--- src/rtl/ray_dispatch_sched_pkg.sv ---
// Shared types for the ray dispatch scheduler: ray payload, FSM states, component width.
`ifndef WIDTH
`define WIDTH 16
`endif

package ray_dispatch_sched_pkg;

    localparam int unsigned RD_W = `WIDTH;

    typedef struct packed {
        logic [RD_W-1:0] x;
        logic [RD_W-1:0] y;
        logic [RD_W-1:0] z;
    } RayDirection;

    typedef enum logic [1:0] {
        S_IDLE  = 2'd0,
        S_LOAD  = 2'd1,
        S_OFFER = 2'd2
    } sched_state_t;

endpackage

--- src/rtl/ray_dispatch_sched_if.sv ---
// FIFO-side and unit-side signals of the ray dispatch scheduler.
// RAY_DISPATCH_STATS_EN adds the per-unit hit and stall counters.
interface ray_dispatch_sched_if #(
    parameter int unsigned NUM_UNITS = 4,
    parameter int unsigned CNT_W     = 32
);
    import ray_dispatch_sched_pkg::*;

    localparam int unsigned ID_W = $clog2(NUM_UNITS);

    logic                 enable_in;
    logic                 fifo_ready_in;
    logic                 fifo_read_out;
    RayDirection          fifo_rd_in;
    logic [NUM_UNITS-1:0] unit_ready_in;
    logic [NUM_UNITS-1:0] unit_valid_out;
    RayDirection          unit_rd_out;
    logic [ID_W-1:0]      unit_id_out;
    logic                 busy_out;
    logic [CNT_W-1:0]     dispatched_count_out;
`ifdef RAY_DISPATCH_STATS_EN
    logic [CNT_W-1:0]     unit_hits_out [NUM_UNITS];
    logic [CNT_W-1:0]     stall_cycles_out;
`endif

    modport slave (
        input  enable_in, fifo_ready_in, fifo_rd_in, unit_ready_in,
        output fifo_read_out, unit_valid_out, unit_rd_out, unit_id_out,
               busy_out, dispatched_count_out
`ifdef RAY_DISPATCH_STATS_EN
        , output unit_hits_out, stall_cycles_out
`endif
    );

    modport master (
        output enable_in, fifo_ready_in, fifo_rd_in, unit_ready_in,
        input  fifo_read_out, unit_valid_out, unit_rd_out, unit_id_out,
               busy_out, dispatched_count_out
`ifdef RAY_DISPATCH_STATS_EN
        , input unit_hits_out, stall_cycles_out
`endif
    );

endinterface

--- src/rtl/ray_dispatch_sched_rr_arbiter.sv ---
// Combinational round-robin search: first set request at or after ptr, wrapping modulo N.
module rr_arbiter #(
    parameter  int unsigned N  = 4,
    localparam int unsigned IW = (N > 1) ? $clog2(N) : 1
) (
    input  logic [N-1:0]  req,
    input  logic [IW-1:0] ptr,
    output logic [IW-1:0] grant,
    output logic          any_grant
);

    int unsigned w_idx;

    always_comb begin
        grant     = '0;
        any_grant = 1'b0;
        w_idx     = 0;
        for (int unsigned i = 0; i < N; i++) begin
            w_idx = (32'(ptr) + i) % N;
            if (!any_grant && req[w_idx[IW-1:0]]) begin
                any_grant = 1'b1;
                grant     = w_idx[IW-1:0];
            end
        end
    end

endmodule

--- src/rtl/ray_dispatch_sched.sv ---
// Pops rays from the direction FIFO and hands each to one intersection unit, round-robin.
// RAY_DISPATCH_STATS_EN adds per-unit accepted counts and an offer-stall counter.
module ray_dispatch_sched
    import ray_dispatch_sched_pkg::*;
#(
    parameter int unsigned NUM_UNITS = 4,
    parameter int unsigned CNT_W     = 32
) (
    input  logic               clk,
    input  logic               reset,
    ray_dispatch_sched_if.slave bus
);

    localparam int unsigned ID_W = $clog2(NUM_UNITS);

    sched_state_t     r_state;
    sched_state_t     w_next_state;
    logic [ID_W-1:0]  r_rr_ptr;
    logic [ID_W-1:0]  r_grant;
    logic             r_lock;
    RayDirection      r_hold;
    logic [CNT_W-1:0] r_count;

    logic [ID_W-1:0]  w_arb_idx;
    logic             w_arb_any;
    logic [ID_W-1:0]  w_grant;
    logic             w_offering;
    logic             w_xfer;
    logic             w_pop;

    rr_arbiter #(.N(NUM_UNITS)) u_arb (
        .req       (bus.unit_ready_in),
        .ptr       (r_rr_ptr),
        .grant     (w_arb_idx),
        .any_grant (w_arb_any)
    );

    // Once locked the grant is frozen; before that the arbiter result is used directly
    // so that locking and transfer can happen in the same cycle.
    always_comb begin
        w_grant    = r_lock ? r_grant : w_arb_idx;
        w_offering = (r_state == S_OFFER) && (r_lock || w_arb_any);
        w_xfer     = w_offering && bus.unit_ready_in[w_grant];
        w_pop      = ((r_state == S_IDLE) || w_xfer) && bus.enable_in && bus.fifo_ready_in;
    end

    always_ff @(posedge clk) begin
        if (reset) begin
            r_state <= S_IDLE;
        end else begin
            r_state <= w_next_state;
        end
    end

    always_comb begin
        w_next_state = r_state;
        unique case (r_state)
            S_IDLE:  if (w_pop) w_next_state = S_LOAD;
            S_LOAD:  w_next_state = S_OFFER;
            S_OFFER: if (w_xfer) w_next_state = w_pop ? S_LOAD : S_IDLE;
            default: w_next_state = S_IDLE;
        endcase
    end

    always_comb begin
        bus.fifo_read_out        = w_pop;
        bus.unit_valid_out       = '0;
        bus.unit_id_out          = '0;
        if (w_offering) begin
            bus.unit_valid_out[w_grant] = 1'b1;
            bus.unit_id_out             = w_grant;
        end
        bus.unit_rd_out          = r_hold;
        bus.busy_out             = (r_state != S_IDLE);
        bus.dispatched_count_out = r_count;
    end

    always_ff @(posedge clk) begin
        if (reset) begin
            r_rr_ptr <= '0;
            r_grant  <= '0;
            r_lock   <= 1'b0;
            r_hold   <= '0;
            r_count  <= '0;
        end else begin
            if (r_state == S_LOAD) begin
                r_hold <= bus.fifo_rd_in;
            end
            if (w_xfer) begin
                r_rr_ptr <= (w_grant == ID_W'(NUM_UNITS - 1)) ? '0 : w_grant + 1'b1;
                r_lock   <= 1'b0;
                r_count  <= r_count + 1'b1;
            end else if (w_offering && !r_lock) begin
                r_lock  <= 1'b1;
                r_grant <= w_arb_idx;
            end
        end
    end

`ifdef RAY_DISPATCH_STATS_EN
    logic [CNT_W-1:0] r_hits [NUM_UNITS];
    logic [CNT_W-1:0] r_stall;

    always_ff @(posedge clk) begin
        if (reset) begin
            for (int unsigned i = 0; i < NUM_UNITS; i++) begin
                r_hits[i] <= '0;
            end
            r_stall <= '0;
        end else begin
            if (w_xfer) begin
                r_hits[w_grant] <= r_hits[w_grant] + 1'b1;
            end
            if ((r_state == S_OFFER) && !w_xfer) begin
                r_stall <= r_stall + 1'b1;
            end
        end
    end

    always_comb begin
        for (int unsigned i = 0; i < NUM_UNITS; i++) begin
            bus.unit_hits_out[i] = r_hits[i];
        end
        bus.stall_cycles_out = r_stall;
    end
`endif

endmodule

--- src/flat_wrapper.sv ---
// flat-port wrapper written by rule: the top's interface ports become plain ports
module ray_dispatch_sched_flat import ray_dispatch_sched_pkg::*;
#(
    parameter int unsigned NUM_UNITS = 4,
    parameter int unsigned CNT_W     = 32
)
  (clk, reset, bus_enable_in, bus_fifo_ready_in, bus_fifo_rd_in, bus_unit_ready_in, bus_fifo_read_out, bus_unit_valid_out, bus_unit_rd_out, bus_unit_id_out, bus_busy_out, bus_dispatched_count_out);
  ray_dispatch_sched_if #(.NUM_UNITS(NUM_UNITS), .CNT_W(CNT_W)) bus_i ();
  input  logic clk;
  input  logic reset;
  input wire logic [$bits(bus_i.enable_in)-1:0] bus_enable_in;
  input wire logic [$bits(bus_i.fifo_ready_in)-1:0] bus_fifo_ready_in;
  input wire logic [$bits(bus_i.fifo_rd_in)-1:0] bus_fifo_rd_in;
  input wire logic [$bits(bus_i.unit_ready_in)-1:0] bus_unit_ready_in;
  output wire logic [$bits(bus_i.fifo_read_out)-1:0] bus_fifo_read_out;
  output wire logic [$bits(bus_i.unit_valid_out)-1:0] bus_unit_valid_out;
  output wire logic [$bits(bus_i.unit_rd_out)-1:0] bus_unit_rd_out;
  output wire logic [$bits(bus_i.unit_id_out)-1:0] bus_unit_id_out;
  output wire logic [$bits(bus_i.busy_out)-1:0] bus_busy_out;
  output wire logic [$bits(bus_i.dispatched_count_out)-1:0] bus_dispatched_count_out;
  assign bus_i.enable_in = bus_enable_in;
  assign bus_i.fifo_ready_in = bus_fifo_ready_in;
  assign bus_i.fifo_rd_in = bus_fifo_rd_in;
  assign bus_i.unit_ready_in = bus_unit_ready_in;
  assign bus_fifo_read_out = bus_i.fifo_read_out;
  assign bus_unit_valid_out = bus_i.unit_valid_out;
  assign bus_unit_rd_out = bus_i.unit_rd_out;
  assign bus_unit_id_out = bus_i.unit_id_out;
  assign bus_busy_out = bus_i.busy_out;
  assign bus_dispatched_count_out = bus_i.dispatched_count_out;
  ray_dispatch_sched #(.NUM_UNITS(NUM_UNITS), .CNT_W(CNT_W)) u_core (.clk(clk), .reset(reset), .bus(bus_i));
endmodule
--- config.mk ---
export PLATFORM = asap7
export DESIGN_NAME = ray_dispatch_sched_flat
export DESIGN_NICKNAME = d
export VERILOG_FILES = /design/src/rtl/ray_dispatch_sched_pkg.sv /design/src/rtl/ray_dispatch_sched_if.sv /design/src/rtl/ray_dispatch_sched_rr_arbiter.sv /design/src/rtl/ray_dispatch_sched.sv /design/src/flat_wrapper.sv
export SDC_FILE = /design/constraint.sdc
export NUM_CORES = 1
export LEC_CHECK = 0
export BUFFER_PORTS_ARGS = -buffer_cell BUFx2_ASAP7_75t_R
export CORE_MARGIN = 2
export CORE_UTILIZATION = 53
export CORNER = TC
export CTS_CLUSTER_DIAMETER = 8
export CTS_CLUSTER_SIZE = 20
export DETAILED_ROUTE_END_ITERATION = 7
export PLACE_DENSITY = 0.82
export SYNTH_ARGS = -nofsm -noshare
export SYNTH_HDL_FRONTEND = slang
export SYNTH_SLANG_ARGS = --single-unit
--- constraint.sdc ---
# times in ps, capacitances in fF
create_clock -name clk -period 460 [get_ports clk]
set_clock_uncertainty 5 [all_clocks]
set_input_delay 69 -clock clk [delete_from_list [all_inputs] [get_ports clk]]
set_output_delay 69 -clock clk [all_outputs]
set_load 1 [all_outputs]
Word level (Yosys, flattened, before mapping)
Cells that the tools add are included.

Output and inout bits: 88. Register bits: 87. Bits of input ports: 56.

Add/sub/neg operators: 5. Reduce and logical (&&, ||, !) cells: 20. $lt $le $gt $ge: 6. Equal/unequal tests: 5. Bitwise operators: 1. Muxes and demuxes: 28.

Operators by type and width (number): $add A32 B1 Y32 const B (1); $mux W2 (9); $lt A2 B3 Y1 const B (5); $mux W1 (11); $bmux W1 S2 (5); $logic_and A1 B1 Y1 (9); $pmux W2 S3 (1); $add A2 B1 Y2 const B (2); $add A2 B2 Y2 const B (2); $eq A2 B2 Y1 const B (2); $logic_not A1 Y1 (4); $mux W4 (1); $ne A2 B1 Y1 const B (2); $reduce_and A2 Y1 (2); $demux W1 S2 (1); $eq A2 B1 Y1 const B (1); $ge A2 B1 Y1 const B (1); $logic_not A2 Y1 (1); $logic_or A1 B1 Y1 (2); $reduce_bool A2 Y1 (1); $reduce_or A2 Y1 (1); $not A1 Y1 (1).

Depth between registers and ports, before layout
Gate-level depths: netlist (run 1).

Depth in word-level cells: 22. Mapped depth: 10.

Hierarchy
From an unflattened synthesis (run 1), not the netlist that was laid out.

Cells, all modules: 523. Area, all modules: 64.604 um^2.

By module, submodules not included: ray_dispatch_sched (area an instance 63.408 um^2, instances 1, cells an instance 510); rr_arbiter (area an instance 1.196 um^2, instances 1, cells an instance 13).

Worst setup path before layout (run 1)
Ideal clock, no wire load.

Kind: in2out. Start: in bus_unit_ready_in[0]. End: out bus_fifo_read_out. Cell stages on the path: 9. Data arrival time: 341.4 ps. Path slack: 44.6 ps. Required time: 386.0 ps. Cell sequence: BUFx2 > INVx1 > OR4x1 > OA21x2 > AO221x1 > AO21x1 > BUFx2 > NAND2x1 > AND3x1.

Longest elaborated chain between the ends: 19. Elaborated cells on any way between the ends: 31.

RTL lines: from (decl) (line flat_wrapper.sv:14) `input wire logic [$bits(bus_i.unit_ready_in)-1:0] bus_unit_ready_in;`; $bmux W1 S2 (line ray_dispatch_sched_rr_arbiter.sv:20) `if (!any_grant && req[w_idx[IW-1:0]]) begin`; $mux W1 (implied by the code) (line ray_dispatch_sched_rr_arbiter.sv:20); $mux W1 (line ray_dispatch_sched_rr_arbiter.sv:20); $logic_not A1 Y1 (line ray_dispatch_sched_rr_arbiter.sv:20); $logic_and A1 B1 Y1 (line ray_dispatch_sched_rr_arbiter.sv:20); $mux W1 (line ray_dispatch_sched_rr_arbiter.sv:20); $logic_not A1 Y1 (line ray_dispatch_sched_rr_arbiter.sv:20); $logic_and A1 B1 Y1 (line ray_dispatch_sched_rr_arbiter.sv:20); [2 not listed]; $logic_and A1 B1 Y1 (line ray_dispatch_sched_rr_arbiter.sv:20); $mux W2 (line ray_dispatch_sched_rr_arbiter.sv:20); $mux W2 (line ray_dispatch_sched.sv:41) `w_grant = r_lock ? r_grant : w_arb_idx;`; $bmux W1 S2 (line ray_dispatch_sched.sv:43) `w_xfer = w_offering && bus.unit_ready_in[w_grant];`; $mux W1 (implied by the code) (line ray_dispatch_sched.sv:43); $logic_and A1 B1 Y1 * (line ray_dispatch_sched.sv:43); $logic_or A1 B1 Y1 * (line ray_dispatch_sched.sv:44) `w_pop = ((r_state == S_IDLE) || w_xfer) && bus.enable_in && bus.fifo_ready_in;`; $logic_and A1 B1 Y1 * (2 in series) (line ray_dispatch_sched.sv:44); to (decl) (line flat_wrapper.sv:15) `output wire logic [$bits(bus_i.fifo_read_out)-1:0] bus_fifo_read_out;`.

Mark *: on every way between the ends. The rest lies on a longest branch, timed or not. The select of a mux whose other input is x is not followed.

Worst setup path in the final report (run 1)
Start: reg u_core.r_rr_ptr[1]. End: out bus_fifo_read_out.

Longest elaborated chain between the ends: 19. Elaborated cells on any way between the ends: 34.

RTL lines: from (decl) (line ray_dispatch_sched.sv:18) `logic [ID_W-1:0] r_rr_ptr;`; from (signal assigned) (line ray_dispatch_sched.sv:90) `r_rr_ptr <= (w_grant == ID_W'(NUM_UNITS - 1)) ? '0 : w_grant + 1'b1;`; parallel branches: the longest is 15 deep, another holds $add A2 B1 Y2; $logic_and A1 B1 Y1 * (line ray_dispatch_sched.sv:43); $logic_or A1 B1 Y1 * (line ray_dispatch_sched.sv:44); $logic_and A1 B1 Y1 * (2 in series) (line ray_dispatch_sched.sv:44).

Every way passes the cells marked *. The select of a mux whose other input is x is not followed.

==> metrics, run 1 <==
syn_nets 546; final WL roughly 1500 um; overflow left after global routing 0; detailed placement HPWL ~1100 um; top_reg_cell synth DFFHQNx1; Clock Latency Late Sink between 60 and 70 ps; Critical Path End Type output pin; cells after synthesis around 500; DR iter-0 viols approximately 100; final net count 669; Via density between 7 and 8; Sw Share 0.2504; GRT Overall Usage 0.08202; placement row count 38; Syn-to-layout area delta 21.31%; Ports ~140; clk sink count between 80 and 90; Hold WC Path Type in2reg; Starting Density 0.5552; Seq/Total Area, Yosys 0.4111; worst-case clock buffer depth 2; crit path max fanout 5; Logic pwr share 0.135; CP Launch Type flip-flop; M2 WL about 500 um; Hold Path Depth 2; final cell utilization of the core 0.6735; setup TNS 0 ps; Placer Congestion between 0.5 and 0.6; port buffer count about 140; fillers about 600; number of global-route vias before repair between 4000 and 5000; diodes inserted 0; total CTS buffers 9; Max VDD drop ~3.0 mV; Post-synth ARST share 0; Wirelength per Cell about 2.1 um; Reg-to-Reg Start u_core.bus.dispatched_count_out[5]$_SDFFE_PP0P_; Worst path slowest cell DFFHQNx2; DRC violations left 0; CP Launch Point u_core.r_rr_ptr[1]$_SDFFE_PP0P_; period utilization 0.9679; Worst Path Arrival between 300 and 400 ps; mean area per synthesized cell roughly 0.12 um2; vias 4924; Die W around 15 um; Max Fclk about 2200 MHz; P_int roughly 0.33 mW; Yosys Warn Count 1; max_cap viols 0; die area ~220 um2; core area 108.6 um2; clock-pin slew on the worst setup and hold paths 42 ps; Max transition margin 0.2658; setup slack, reg-to-reg 50 ps; synthesized area between 60 and 70 um2; PD cells roughly 6000 mW/mm2; largest net degree at the start of global routing 76; Reg power frac 0.520; layout cell share with drive strength beyond 1 0.4353; top post-synthesis cells by area DFFHQNx1 41%, OA211x2 11%, OR3x1 10%, INVx1 6.8%, BUFx2 4.4%; CTS root buf BUFx2; flops & latches, synth 85; status finished clean; final slew viol count 0; FF-to-FF path depth 7; final worst path period need between 400 and 500 ps; hold path endpoint u_core.r_state[0]$_SDFFE_PP0P_; Max stage delay on crit path between 70 and 80 ps; post-synth top area share 0.4111; M4 WL post-DR roughly 170 um; Worst Max-Slew Pin Slew 234.9 ps; Clock power frac 0.345; Sw Pwr around 0.11 mW; CTS Hold Bufs 0; Pwr Total 0.4433 mW; post-synth cell types 31; H-tree depth 3; M3 routed WL a little under 700 um; Synth area leader DFFHQNx1; drt first pass iters 4; remaining antenna violation count after routing 0; endpoints failing setup 0; CTS tree built; critical path, cell by cell INVx2 > OR4x1 > OA21x2 > AO221x2 > AO21x2 > NAND2x1 > AND3x1 > BUFx3; chip height approximately 15 um; Crit Reg-Reg Endpoint u_core.bus.dispatched_count_out[28]$_SDFFE_PP0P_; Critical Path RT between 300 and 400 ps; critical path type reg2out; min-delay src bus_enable_in; LEAKAGE around 70 nW; first-pass GRT wire length about 2300 um; final hold vios 0; DR top layer M5
-- metal layers --
metal	up-vias	global-route usage
M7	-	0
M6	0	0
M5	0	0.04675
M4	109	0.03281
M3	370	0.1558
M2	2524	0.1685
M1	1921	-
-- cell type report --
type	count	area, um2	share of cell area
timing repair buffer	151	11.26	0.1539
clock inverter	2	0.3937	0.005383
sequential	85	24.80	0.3391
multi-input combinational	272	28.49	0.3896
inverter	94	4.141	0.05662
tap	76	2.216	0.03030
clock buffer	14	1.837	0.02512
-- worst max-delay path by stage --
stage | to
floorplan | bus_fifo_read_out
global placement | bus_fifo_read_out
detailed placement | bus_fifo_read_out
CTS | bus_fifo_read_out
global route | bus_fifo_read_out
finish | bus_fifo_read_out
-- Yosys cell counts, types with 2 or more instances --
library cell / number
AND2x2: 6
AND3x1: 20
AND4x1: 5
AO21x1: 16
AO221x1: 2
AO31x2: 2
AOI21x1: 8
BUFx2: 36
BUFx6f: 2
DFFHQNx1: 85
INVx1: 94
NAND2x1: 6
NOR2x1: 12
NOR3x1: 4
OA211x2: 56
OA21x2: 12
OA31x2: 2
OAI21x1: 13
OR2x2: 9
OR3x1: 70
OR4x1: 13
OR5x1: 5
XNOR2x2: 4
-- power groups by stage --
stage	Combinational [mW]	Sequential (mW)	Clock, mW
after floorplan	0.0400	0.240	0
after global placement	0.0575	0.241	0
after detailed placement	0.0582	0.241	0
after CTS	0.0591	0.230	0.154
after global routing	0.0632	0.231	0.162
final	0.0600	0.230	0.153
-- what timing repair did --
action | in CTS | in global routing
endpoints found under the setup margin | 1 | 1
hold endpoints to repair | 0 | 0
resized for setup | 2 | 5
cloned | 0 | 0
pin swaps | 0 | 4
setup buffers | 2 | 2
-- flip-flops by register name (all words and copies together), names as in the netlist --
signal / flops
u_core.r_state: 2
u_core.r_lock: 1
u_core.bus.dispatched_count_out: 32
u_core.bus.unit_rd_out: 48
u_core.r_rr_ptr: 2
-- layout by cell type (no fill, tap or decap), types with 2 or more instances in the layout --
cell,count
BUFx2,152
INVx1,92
DFFHQNx1,84
OR3x1,70
OA211x2,56
AND3x1,20
AO21x1,14
OR4x1,13
OAI21x1,13
NOR2x1,12
OA21x2,12
OR2x2,9
AOI21x1,8
BUFx3,7
AND2x2,6
NAND2x1,5
AND4x1,5
OR5x1,5
NOR3x1,4
XNOR2x2,4
AO21x2,2
OA31x2,2
INVx2,2
AO31x2,2
BUFx4f,2
BUFx24,2
BUFx6f,2
-- logic make-up after synthesis --
logic type      share of synthesized area
compound gates                     0.2225
simple gates                       0.2377
xor+xnor                          0.01064
buf+inv                            0.1180
flops                              0.4111
-- metrics by stage --
stage / instances / area, um2 / hold slack, ps / setup slack, ps
floorplan: 490 / 60.29 / 51.82 / 44.63
global placement: 674 / 70.35 / 55.32 / 48.90
detailed placement: 674 / 70.35 / 55.85 / 44.14
CTS: 692 / 72.84 / 6.397 / 3.298
global route: 694 / 73.13 / 2.817 / -0.3299
finish: 694 / 73.13 / 9.413 / 14.78
-- critical path: cells and delay by family (launching register included) --
| kind | cells | cell delay [ps] |
|---|---|---|
| buf+inv | 2 | 36 |
| simple gates | 3 | 88 |
| flops | 1 | 77 |
| compound gates | 3 | 102 |
No activity file was read; power rests on OpenSTA's default activity.
==> run 2, diff against run 1 <==
PLACE_DENSITY = 0.92   (was 0.82)
==> run 2 against run 1 <==
- non-clock buffer count up 1
- combinational power down 0.8%
- fmax up 0.47%
- worst setup slack better by 2.1 ps
- sequential power about the same
- global-route usage about the same
- first-iteration DRC count up 27%
- via count down 0.18%
- critical endpoint unchanged
==> metrics, run 2 (same netlist as run 1, synthesis figures left out) <==
Syn-to-layout area delta 19.81% (was 21.31%); final slew viol count 0 (unchanged); placement row count 38 (unchanged); Worst Path Buf+Inv 1 (was 2); Sw Pwr 0.1035 mW (was 0.1110 mW); Clock Latency Late Sink 66 ps (was 67 ps); DRC violations left 0 (unchanged); Clock power frac 0.304 (was 0.345); P_int 0.3130 mW (was 0.3322 mW); CTS tree built (unchanged); total CTS buffers 9 (unchanged); leading cell type in the layout, fill and taps excluded BUFx2 (unchanged); Worst Max-Slew Pin Slew 239.8 ps (was 234.9 ps); first-pass GRT wire length 2282 um (was 2289 um); largest net degree at the start of global routing 76 (unchanged); final WL 1484 um (was 1482 um); Max VDD drop 2.614 mV (was 2.955 mV); number of global-route vias before repair 4486 (was 4510); Crit path depth 8 (unchanged); final hold vios 0 (unchanged); Max Fclk 2257 MHz (was 2246 MHz); Hold Path Depth 2 (unchanged); critical path, cell by cell OR2x2 > AO21x1 > AND4x1 > OR4x1 > AO21x1 > NAND2x1 > AND3x1 > BUFx2 (was INVx2 > OR4x1 > OA21x2 > AO221x2 > AO21x2 > NAND2x1 > AND3x1 > BUFx3); clock-pin slew on the worst setup and hold paths 37 ps (was 42 ps); CP Launch Point u_core.r_rr_ptr[0]$_SDFFE_PP0P_ (was u_core.r_rr_ptr[1]$_SDFFE_PP0P_); fin cells 692 (was 694); Logic pwr share 0.143 (was 0.135); drt first pass iters 4 (unchanged); GRT Overall Usage 0.08181 (was 0.08202); final cell utilization of the core 0.6651 (was 0.6735); vias 4915 (was 4924); endpoints failing setup 0 (unchanged); commonest non-fill, non-tap cells in the layout 154 x BUFx2, 93 x INVx1, 84 x DFFHQNx1 (was 152 x BUFx2, 92 x INVx1, 84 x DFFHQNx1); diodes inserted 0 (unchanged); setup TNS 0 ps (unchanged); clk sink count 85 (unchanged); status finished clean (unchanged); core area 108.6 um2 (unchanged); crit path max fanout 6 (was 5); RSZ-0062 raised after global routing false; Worst Path Arrival 369 ps (was 371 ps); LEAKAGE 69.26 nW (was 70.40 nW); delay-heaviest family, CP simple AND/OR/NAND/NOR gates (was compound AO/OA/AOI/OAI gates); Placer Congestion 0.5928 (was 0.5794); critical path type reg2out (unchanged); H-tree depth 3 (unchanged); Multi-input gate area 28.40 um2 (was 28.49 um2); critical path's most frequent cell AO21x1; Max transition margin 0.2505 (was 0.2658); DR iter-0 viols 131 (was 103); detailed placement HPWL 1102 um (was 1105 um); worst-case clock buffer depth 2 (unchanged); layout cell share with drive strength beyond 1 0.4269 (was 0.4353); PD cells 5768 mW/mm2 (was 6061 mW/mm2); overflow left after global routing 0 (unchanged); max reg flops 48 (unchanged); port buffer count 143 (unchanged); Wirelength per Cell 2.145 um (was 2.135 um); Max stage delay on crit path 77 ps (about the same); final worst path period need 443.1 ps (was 445.2 ps); Via density 7.103 (was 7.095); Starting Density 0.5552 (unchanged); period utilization 0.9634 (was 0.9679); FF-to-FF path depth 7 (unchanged); die area 215.1 um2 (unchanged); Hold WC Path Type in2reg (unchanged); CTS root buf BUFx2 (unchanged); Reg-to-Reg Start u_core.bus.dispatched_count_out[5]$_SDFFE_PP0P_ (unchanged); max_cap viols 0 (unchanged); Worst path slowest cell DFFHQNx1 (was DFFHQNx2); Post-Place Cells 674 (unchanged); Sw Share 0.2485 (was 0.2504); Critical Path End Type output pin (unchanged); Die W 14.67 um (unchanged); remaining antenna violation count after routing 0 (unchanged); FF/Latch Area 24.80 um2 (unchanged); Reg power frac 0.553 (was 0.520); min-delay src bus_fifo_ready_in (was bus_enable_in); fillers 553 (was 594); CP Launch Type flip-flop (unchanged); Critical Path RT 386 ps (about the same); Ports 144 (unchanged); final net count 670 (was 669); chip height 14.67 um (unchanged)
[run 2: changes by cell type in the layout (fill, tap and decap cells not counted), moves of 2 or more]
cell,change
BUFx6f,-2
AO21x2,-2
BUFx2,+2
AO21x1,+2
[run 2: what timing repair did]
action | 4_1_cts | 5_1_grt
hold endpoints to repair | 0 | 1
setup endpoints to repair | 1 | 1
resized for setup | 1 | 1
setup buffers | 2 | 2
cloned | 0 | 0
hold buffers | 0 | 1
[run 2: per-layer routing]
layer / routed length (um) / up-vias / GRT usage
M1: - / 1920 / -
M2: 516 / 2536 / 0.1729
M3: 698 / 353 / 0.1578
M4: 165 / 106 / 0.02912
M5: 103 / 0 / 0.04147
M6: 0 / 0 / 0
M7: 0 / - / 0
[run 2: final cells by class]
class,count,share of cell area
Clock buffer,13,0.02059
Inverter,94,0.05713
Multi-Input combinational cell,272,0.3932
Sequential cell,85,0.3434
Tap cell,76,0.03068
Timing Repair Buffer,152,0.1550
[run 2: per-stage QoR]
step	worst slack, ps	total power, mW	hold slack (ps)	instance area [um2]
after floorplan	44.63	0.2799	51.82	60.29
after global placement	56.35	0.2977	54.31	70.29
after detailed placement	52.49	0.2986	54.71	70.29
after CTS	11.67	0.4167	5.127	71.97
after global routing	0.2048	0.4269	1.742	72.23
final	16.85	0.4166	9.278	72.23
[run 2: worst paths after layout]
| kind | endpoint | slack [ps] |
|---|---|---|
| min | u_core.r_state[0]$_SDFFE_PP0P_ | 9 |
| max | bus_fifo_read_out | 17 |
| min reg2reg | u_core.bus.dispatched_count_out[15]$_SDFFE_PP0P_ | 53 |
| max reg2reg | u_core.bus.dispatched_count_out[28]$_SDFFE_PP0P_ | 48 |
[run 2: power groups by stage]
stage / Combinational, mW / Clock (mW) / Sequential [mW]
floorplan: 0.0400 / 0 / 0.240
global placement: 0.0571 / 0 / 0.241
detailed placement: 0.0580 / 0 / 0.241
CTS: 0.0588 / 0.127 / 0.230
global route: 0.0624 / 0.134 / 0.231
finish: 0.0595 / 0.127 / 0.230
==> run 3, diff against run 2 <==
ABC_CLOCK_PERIOD_IN_PS = 495   (was not set)
PLACE_DENSITY = not set   (was 0.92)
PLACE_DENSITY_LB_ADDON = 0.05   (was not set)
clock period = 495 ps   (was 460 ps; I/O delays follow)
==> run 3 against run 2 <==
- core utilization down 0.32 points
- first-iteration DRC count is 36% higher
- critical path depth unchanged
- non-clock buffer count shrank 5
- sequential power is 7% lower
- register-to-register slack gained 35 ps
- worst setup slack better by 5.9 ps
- sequential cell count is the same
- final cell count down 0.29%
- combinational power fell by 9.7%
- clock-buffer cell count down 1
- cell area down 0.48%
- critical path type unchanged
- critical endpoint unchanged
==> metrics, run 3 (same netlist as run 1, synthesis figures left out) <==
crit path max fanout 9 (was 6); CTS tree built (unchanged); drt first pass iters 4 (unchanged); clk sink count 85 (unchanged); final WL 1428 um (was 1484 um); max reg flops 48 (unchanged); remaining antenna violation count after routing 0 (unchanged); Worst Max-Slew Pin Slew 228.6 ps (was 239.8 ps); vias 4818 (was 4915); Critical Path End Type output pin (unchanged); Placer Congestion 0.5751 (was 0.5928); diodes inserted 0 (unchanged); CTS Hold Bufs 0 (unchanged); Hold Slack 14.35 ps (was 9.278 ps); final net count 665 (was 670); FF/Latch Area 24.80 um2 (unchanged); fin cells 690 (was 692); Max VDD drop 2.709 mV (was 2.614 mV); clock-pin slew on the worst setup and hold paths 43 ps (was 37 ps); period utilization 0.9540; core area 108.6 um2 (unchanged); number of global-route vias before repair 4316 (was 4486); overflow left after global routing 0 (unchanged); Hold WC Path Type in2reg (unchanged); Max transition margin 0.2858 (was 0.2505); Worst Setup Slack, final 22.75 ps (was 16.85 ps); worst-case clock buffer depth 2 (unchanged); Max Fclk roughly 2100 MHz; Wirelength per Cell 2.070 um (was 2.145 um); DRC violations left 0 (unchanged); endpoints failing setup 0 (unchanged); Critical Path RT 416 ps (was 386 ps); CP Launch Type flip-flop (unchanged); CTS root buf BUFx2 (unchanged); commonest non-fill, non-tap cells in the layout 152 x BUFx2, 93 x INVx1, 84 x DFFHQNx1 (was 154 x BUFx2, 93 x INVx1, 84 x DFFHQNx1); largest net degree at the start of global routing 76 (unchanged); GRT Overall Usage 0.07805 (was 0.08181); layout cell share with drive strength beyond 1 0.4235 (was 0.4269); Placement Setup Slack 74.89 ps (was 52.49 ps); port buffer count 143 (unchanged); Worst Path Arrival 393 ps (was 369 ps); first-pass GRT wire length 2168 um (was 2282 um); chip height 14.67 um (unchanged); final worst path period need 472.2 ps; critical path type reg2out (unchanged); final slew viol count 0 (unchanged); Die W 14.67 um (unchanged); Syn-to-layout area delta 19.23% (was 19.81%); LEAKAGE 68.48 nW (was 69.26 nW); leading cell type in the layout, fill and taps excluded BUFx2 (unchanged); final hold vios 0 (unchanged); total CTS buffers 9 (unchanged); placement row count 38 (unchanged); Ports 144 (unchanged); Clock Latency Late Sink 68 ps (was 66 ps); PD cells 5333 mW/mm2 (was 5768 mW/mm2); Via density 6.983 (was 7.103); Multi-input gate area 28.39 um2 (was 28.40 um2); fillers 620 (was 553); Post-Place Cells 674 (unchanged); Starting Density 0.5552 (unchanged); final cell utilization of the core 0.6619 (was 0.6651); detailed placement HPWL 1058 um (was 1102 um); die area 215.1 um2 (unchanged); DR iter-0 viols 178 (was 131); H-tree depth 3 (unchanged); status finished clean (unchanged); setup TNS 0 ps (unchanged); RSZ-0062 raised after global routing false (unchanged); max_cap viols 0 (unchanged)
[run 3: stage by stage]
stage / cell area [um2] / power [mW]
floorplan: 60.29 / 0.2601
detailed placement: 70.35 / 0.2775
global route: 71.88 / 0.3949
finish: 71.88 / 0.3834
global placement: 70.35 / 0.2772
CTS: 71.86 / 0.3855
[run 3: worst paths after layout]
path,from,endpoint,slack [ps],cells after the start
max,u_core.r_rr_ptr[1]$_SDFFE_PP0P_,bus_fifo_read_out,23,8
min,bus_enable_in,u_core.r_state[0]$_SDFFE_PP0P_,14,2
min reg2reg,u_core.bus.dispatched_count_out[15]$_SDFFE_PP0P_,u_core.bus.dispatched_count_out[15]$_SDFFE_PP0P_,54,1
max reg2reg,u_core.bus.dispatched_count_out[5]$_SDFFE_PP0P_,u_core.bus.dispatched_count_out[28]$_SDFFE_PP0P_,83,7
[run 3: worst max-delay path: stages (launching register included)]
cell      delay [ps]
DFFHQNx2          83
INVx1             27
OR4x1             47
OA21x2            24
AO221x1           44
AO21x1            35
NAND2x1           19
AND3x1            26
BUFx2             19
[run 3: cell type report]
cell class	instances	share of cell area
multi-input combinational	272	0.3949
sequential	85	0.3450
timing repair buffer	147	0.1507
inverter	94	0.05740
tap	76	0.03083
clock buffer	12	0.01643
clock inverter	4	0.004665
[run 3: routing by layer]
layer / routed length, um / GRT usage / up-vias
M1: - / - / 1913
M2: 534 / 0.1662 / 2489
M3: 614 / 0.1372 / 313
M4: 166 / 0.03999 / 101
M5: 113 / 0.04373 / 2
M6: 0 / 0 / 0
M7: 0 / 0 / -
[run 3: power by group]
group          total, mW  switching, mW  internal, mW
Combinational     0.0537         0.0273        0.0264
Sequential         0.214        0.00267         0.211
Clock              0.116         0.0727        0.0428
Total              0.383          0.103         0.281
[run 3: repair_timing]
action                     4_1_cts  5_1_grt
setup endpoints to repair        0        1
resized for setup                0        1
setup buffers                    0        0
